<file path="src/rtl/input_debounce_if.sv">
// Raw board inputs and debounced outputs between the board pins and the processor top.
// The master side drives the raw levels; the slave side is the debouncer.
interface input_debounce_if #(
  parameter int NSW = 8
) ();
  logic [NSW-1:0] switches_raw;
  logic           btn_raw;
  logic [NSW-1:0] switches;
  logic           btn_level;
  logic           step_pulse;
  logic           sw_changed;

  modport master (
    output switches_raw, btn_raw,
    input  switches, btn_level, step_pulse, sw_changed
  );

  modport slave (
    input  switches_raw, btn_raw,
    output switches, btn_level, step_pulse, sw_changed
  );
endinterface

</file>
<file path="src/rtl/input_debounce.sv">
// Synchronizes and debounces NSW DIP switches plus one pushbutton.
// It also produces single-cycle pulses for button presses and for switch changes.
module input_debounce #(
  parameter int NSW       = 8,
  parameter int DB_CYCLES = 500000,
  parameter int CNT_W     = 20
) (
  input logic              clk,
  input logic              reset,
  input_debounce_if.slave  dbi
);
  localparam int NCH = NSW + 1;
  localparam logic [CNT_W-1:0] CNT_LAST = CNT_W'(DB_CYCLES - 1);

  logic [NCH-1:0] raw_w;
  logic [NCH-1:0] stable_w;

  // The button occupies the top channel; the switches occupy the channels below it.
  assign raw_w = {dbi.btn_raw, dbi.switches_raw};

  generate
    for (genvar gi = 0; gi < NCH; gi++) begin : g_ch
      logic             s1_q;
      logic             s2_q;
      logic             stable_q;
      logic             stable_d;
      logic [CNT_W-1:0] cnt_q;
      logic [CNT_W-1:0] cnt_d;

      // Any sample that matches the stable level restarts the count, so a bounce never accumulates.
      always_comb begin
        stable_d = stable_q;
        cnt_d    = '0;
        if (s2_q != stable_q) begin
          if (cnt_q == CNT_LAST) begin
            stable_d = s2_q;
          end else begin
            cnt_d = cnt_q + 1'b1;
          end
        end
      end

      always_ff @(posedge clk or posedge reset) begin
        if (reset) begin
          s1_q     <= 1'b0;
          s2_q     <= 1'b0;
          stable_q <= 1'b0;
          cnt_q    <= '0;
        end else begin
          s1_q     <= raw_w[gi];
          s2_q     <= s1_q;
          stable_q <= stable_d;
          cnt_q    <= cnt_d;
        end
      end

      assign stable_w[gi] = stable_q;
    end
  endgenerate

  logic [NSW-1:0] sw_prev_q;
  logic           btn_prev_q;
  logic           step_pulse_q;
  logic           step_pulse_d;
  logic           sw_changed_q;
  logic           sw_changed_d;

  always_comb begin
    step_pulse_d = stable_w[NSW] & ~btn_prev_q;
    sw_changed_d = |(stable_w[NSW-1:0] ^ sw_prev_q);
  end

  always_ff @(posedge clk or posedge reset) begin
    if (reset) begin
      sw_prev_q    <= '0;
      btn_prev_q   <= 1'b0;
      step_pulse_q <= 1'b0;
      sw_changed_q <= 1'b0;
    end else begin
      sw_prev_q    <= stable_w[NSW-1:0];
      btn_prev_q   <= stable_w[NSW];
      step_pulse_q <= step_pulse_d;
      sw_changed_q <= sw_changed_d;
    end
  end

  assign dbi.switches   = stable_w[NSW-1:0];
  assign dbi.btn_level  = stable_w[NSW];
  assign dbi.step_pulse = step_pulse_q;
  assign dbi.sw_changed = sw_changed_q;
endmodule

</file>
<file path="src/flat_wrapper.sv">
// flat-port wrapper written by rule: the top's interface ports become plain ports
module input_debounce_flat 
#(
  parameter int NSW       = 8,
  parameter int DB_CYCLES = 500000,
  parameter int CNT_W     = 20
)
  (clk, reset, dbi_switches_raw, dbi_btn_raw, dbi_switches, dbi_btn_level, dbi_step_pulse, dbi_sw_changed);
  input_debounce_if #(.NSW(NSW)) dbi_i ();
  input logic clk;
  input logic reset;
  input wire logic [$bits(dbi_i.switches_raw)-1:0] dbi_switches_raw;
  input wire logic [$bits(dbi_i.btn_raw)-1:0] dbi_btn_raw;
  output wire logic [$bits(dbi_i.switches)-1:0] dbi_switches;
  output wire logic [$bits(dbi_i.btn_level)-1:0] dbi_btn_level;
  output wire logic [$bits(dbi_i.step_pulse)-1:0] dbi_step_pulse;
  output wire logic [$bits(dbi_i.sw_changed)-1:0] dbi_sw_changed;
  assign dbi_i.switches_raw = dbi_switches_raw;
  assign dbi_i.btn_raw = dbi_btn_raw;
  assign dbi_switches = dbi_i.switches;
  assign dbi_btn_level = dbi_i.btn_level;
  assign dbi_step_pulse = dbi_i.step_pulse;
  assign dbi_sw_changed = dbi_i.sw_changed;
  input_debounce #(.NSW(NSW), .DB_CYCLES(DB_CYCLES), .CNT_W(CNT_W)) u_core (.clk(clk), .reset(reset), .dbi(dbi_i));
endmodule
</file>
<file path="config.mk">
export PLATFORM = asap7
export DESIGN_NAME = input_debounce_flat
export DESIGN_NICKNAME = d
export VERILOG_FILES = /design/src/rtl/input_debounce_if.sv /design/src/rtl/input_debounce.sv /design/src/flat_wrapper.sv
export SDC_FILE = /design/constraint.sdc
export NUM_CORES = 1
export LEC_CHECK = 0
export BUFFER_PORTS_ARGS = -buffer_cell BUFx2_ASAP7_75t_R
export CAP_MARGIN = 20
export CELL_PAD_IN_SITES_DETAIL_PLACEMENT = 1
export CELL_PAD_IN_SITES_GLOBAL_PLACEMENT = 2
export CORE_UTILIZATION = 30
export CORNER = BC
export CTS_CLUSTER_DIAMETER = 15
export DETAILED_ROUTE_END_ITERATION = 16
export GPL_ROUTABILITY_DRIVEN = 0
export PLACE_DENSITY_LB_ADDON = 0.1
export SYNTH_ARGS = -nofsm -noshare
export SYNTH_HDL_FRONTEND = slang
export SYNTH_SLANG_ARGS = --single-unit
</file>
<file path="constraint.sdc">
# times in ps, capacitances in fF
create_clock -name clk -period 880 [get_ports clk]
set_input_delay 176 -clock clk [delete_from_list [all_inputs] [get_ports clk]]
set_output_delay 176 -clock clk [all_outputs]
set_load 3 [all_outputs]
</file>
# After elaboration in Yosys (flattened, before gate mapping)
# Cells that the tools add are included.
[word_totals] wordCells=98 register_bits=218 inputBits=11 output_inout_bits=11
[classes] n_reduce_logical=10 bitwise_logic=3 n_eq_ne=18 n_addsub=9 muxes=18
[op_table] op="20-bit two-way mux" count=18
[op_table] op="20-bit by 1-bit adder with 20-bit output, second input constant" count=9
[op_table] op="20-bit by 19-bit == test with 1-bit output, second input constant" count=9
[op_table] op="2-bit AND reduction" count=9
[op_table] op="1-bit inequality test" count=9
[op_table] op="8-bit OR reduction" count=1
[op_table] op="8-bit bitwise XOR" count=1
[op_table] op="1-bit AND" count=1
[op_table] op="1-bit inverter" count=1

# Depth between registers and ports, before layout
[depth] word_depth=3 mapped_depth=7 mapped_depth_nobuf=4

# Worst setup path before layout
# No wires, ideal clock.
[synth_timing] kind="register to output" startpoint="register u_core.g_ch[1].stable_q" endpoint="output port dbi_switches[1]" setup_slack_ps=615.0 arrival_ps=89.0 t_required_ps=704.0 path_stages_with_launch=3 path_buffers=1 path_cell_list="DFFASRHQNx1 > INVx1 > BUFx2"
[synth_rtl] item="start: declaration" line="input_debounce.sv:25" source="logic stable_q;"
[synth_rtl] item="start signal: assignment" line="input_debounce.sv:52" source="stable_q <= stable_d;"
[synth_rtl] item="end: declaration" line="flat_wrapper.sv:14" source="output wire logic [$bits(dbi_i.switches)-1:0] dbi_switches;"
# No word-level cell between the ends.

# Final worst setup path
[layout_timing] startpoint="register u_core.g_ch[1].stable_q" endpoint="output port dbi_switches[1]"
# No word-level cell between the ends.

==> results.md <==
- Status: finished, violations left
- Violated checks: max-slew violations
- Core area: 533 um2
- Drt first-iter violations: 266
- Port bufs: 21
- Combinational share of power: 6.4%
- Hold-fix buffers, CTS: 0
- WL M2: 1360 um
- TritonRoute pass-1 iters: 3
- Post-Place Cells: 1361
- XOR/XNOR share of the synthesized area: 5.04%
- WL/cell: 2.10 um
- VDD IR max: 1310 uV
- Seq/Total Area, Yosys: 50.9%
- Simple-gate area share of the yosys netlist: 27.6%
- Reg2reg start: u_core.g_ch[8].cnt_q[0]$_DFF_PP0_
- CTS tree: built
- Initial core utilization: 30.5%
- Number of global-route vias before repair: 9310
- CTS sink count: 218
- Worst endpoint required time: 704 ps
- Critical path type: flop to output pin
- Sw Share: 28.8%
- R2r setup slk: 629 ps
- Root buffer cell: BUFx8
- Combinational family with the most area after synthesis: simple AND/OR/NAND/NOR gates
- Adder-Cell Fraction of Synth Area: 0%
- Avg Inst Size Synth: 0.162 um2
- Tmin final: 336 ps
- Power share of the clock group: 54.5%
- Vias after detailed routing: 9847
- Ys flop type: DFFASRHQNx1
- Net Switching: 168 uW
- Final cell count without fillers: 1384
- H-tree Lvls: 1
- Row count: 85
- Hold Fails Final Rpt: 0
- Register clock-pin slew on the reported worst setup and hold paths: 15 ps
- N_diodes: 0
- Layout cell share with drive strength beyond 1: 18.6%
- Post-synthesis cell type count: 34
- CTS Buf Count: 15
- Hold endpoint: u_core.g_ch[2].s2_q$_DFF_PP0_
- Top Metal Used: M5
- Area Growth Syn to Fin: 11.1%
- Lkg Pwr: 0.0760 uW
- HPWL after detailed placement: 1920 um
- Worst rel slew slack: -6.54%
- CTS resizes: 0
- Clock Path Buffers: 3
- Seq pwr share: 39.1%
- Vias per inst: 7.11
- Worst R2R End: u_core.g_ch[8].cnt_q[12]$_DFF_PP0_
- WL M4: 83 um
- Filler cell count: 2821
- Endpoint type of the worst setup path: output pin
- Die Span Y: 25.3 um
- Ys Warns: 1
- Top Ports: 22
- Final core occ: 33.8%
- Synth top area cells: DFFASRHQNx1 (51%), AND3x1 (4.5%), OAI21x1 (4.4%), OR3x1 (3.7%), NAND2x1 (3.3%)
- Largest net degree at the start of global routing: 116
- Setup Skew: 4.97 ps
- Die X: 25.3 um
- GR Overflow Total: 0
- M3 wire length: 1410 um
- Clock latency on the worst-skew pair: 63 ps
- Post-place setup slack: 560 ps
- First-pass GRT wire length: 4760 um
- RSZ-0062 raised after global routing: false
- # Max-Cap Violations: 0
- Highest clock rate: 2970 MHz
- Most numerous cell in the Yosys netlist: DFFASRHQNx1
- Crit-path max FO: 4
- Startpoint types: flop
- Internal: 415 uW
- Hold Path Depth: 1
- Fin. max-slew vios: 27
- #FFs+latches synth: 218
- Post-Synthesis Cells: 1002
- Tcrit/Tclk final: 38.2%
- Post-synth top area cell: DFFASRHQNx1
- Slew @ Worst Pin: 341 ps
- Worst Setup Slack, final: 544 ps
- Hold path start: u_core.g_ch[2].s1_q$_DFF_PP0_
- Worst EP arrival: 160 ps
- Hold crit path type: flop to flop
- Synth async-reset ratio: 100%
- Overall Global Routing Usage: 5.51%
- ANT nets after route: 0
- Compound-Gate Fraction of Synth Area: 12.0%
- Synth top area share: 50.9%
- PwrDens: 3230 nW/um2
- DRC: 0
- Setup Fix Bufs, Post-CTS: 0
- Final wirelength: 2910 um
- Die ar.: 638 um2
- Fin nets: 1219
- Mapped Area: 162 um2
- Worst r2r path cells: 4
- Top post-synthesis cells by count: DFFASRHQNx1 (218), AND3x1 (83), INVx1 (74)
- Total Neg Setup Slack: 0 ps
- Setup violations, final: 0
==> state kept, by name, summed over array words and instances (netlist names) <==
name                   flops
u_core.g_ch.stable_q       8
u_core.g_ch.s2_q           9
u_core.g_ch.s1_q           9
u_core.dbi.btn_level       1
u_core.btn_prev_q          1
u_core.g_ch.cnt_q        180
u_core.sw_prev_q           8
u_core.dbi.sw_changed      1
u_core.dbi.step_pulse      1
==> worst max-delay path by stage <==
stage / start / to / cells after the start
final: u_core.g_ch[1].stable_q$_DFFE_PP0P_ / dbi_switches[1] / 2
after global placement: reset / u_core.g_ch[2].cnt_q[15]$_DFF_PP0_ / 3
after global routing: u_core.g_ch[1].stable_q$_DFFE_PP0P_ / dbi_switches[1] / 2
after CTS: u_core.g_ch[1].stable_q$_DFFE_PP0P_ / dbi_switches[1] / 2
after floorplan: reset / u_core.btn_prev_q$_DFF_PP0_ / 1
after detailed placement: reset / u_core.g_ch[2].cnt_q[16]$_DFF_PP0_ / 3
==> worst max-delay path, cell delays in order (launching register included) <==
cell and delay [ps]:
DFFASRHQNx1 54, INVx1 22, BUFx2 21
==> layout by cell type (no fill, tap or decap), types with 17 or more instances in the layout <==
cell         netlist  final
OR5x1             20     20
BUFx2             40     22
NOR3x1            18     18
NOR2x1            38     38
OR3x1             68     68
XOR2x2            24     24
AND3x1            83     83
OR2x2             31     31
XNOR2x2           27     27
AND4x1            31     31
NAND2x1           62     62
OR4x1             50     50
AND2x2            35     35
OA211x2           17     17
TIEHIx1            1    218
OAI21x1           61     61
INVx1             74     73
DFFASRHQNx1      218    218
==> area by class of cell <==
| class | instances | area, um2 | share of cell area (%) |
|---|---|---|---|
| flip-flops and latches | 218 | 82.6 | 45.8 |
| multi-input cells | 658 | 72.4 | 40.1 |
| tie cells | 218 | 9.54 | 5.29 |
| clock buffers | 22 | 5.73 | 3.18 |
| well taps | 170 | 4.96 | 2.75 |
| inverters | 74 | 3.27 | 1.81 |
| repair buffers | 23 | 1.76 | 0.978 |
| clock inverters | 1 | 0.0875 | 0.0485 |
==> layer usage <==
metal  up-vias  global-route usage [%]
M7           -                       0
M2        5932                    14.0
M6           0                       0
M3         157                    10.9
M4          39                    1.03
M5           0                   0.943
M1        3719                       -
==> through the flow <==
stage	hold slack (ps)	total power, uW	area, um2
3_5_place_dp	31.3	271	175
5_1_grt	32.4	606	180
3_3_place_gp	31.5	271	175
2_1_floorplan	30.8	266	172
6_report	30.9	583	180
4_1_cts	31.6	594	180
==> cell families (layout without fill, tap and decap cells) <==
group | count (synthesis) | after routing
xor gates and xnor gates | 51 | 51
other | 1 | 218
buffers and inverters | 125 | 120
AOI/OAI and AO/OA | 143 | 143
and+or+nand+nor | 464 | 464
DFF | 218 | 218
==> power by group through the flow <==
stage	Combinational (uW)	Sequential, uW	Clock, uW
4_1_cts	37.5	228	328
3_3_place_gp	37.4	233	0
5_1_grt	40.1	229	338
3_5_place_dp	37.5	233	0
2_1_floorplan	33.1	233	0
6_report	37.1	228	318
(Power assumes the default switching activity.)
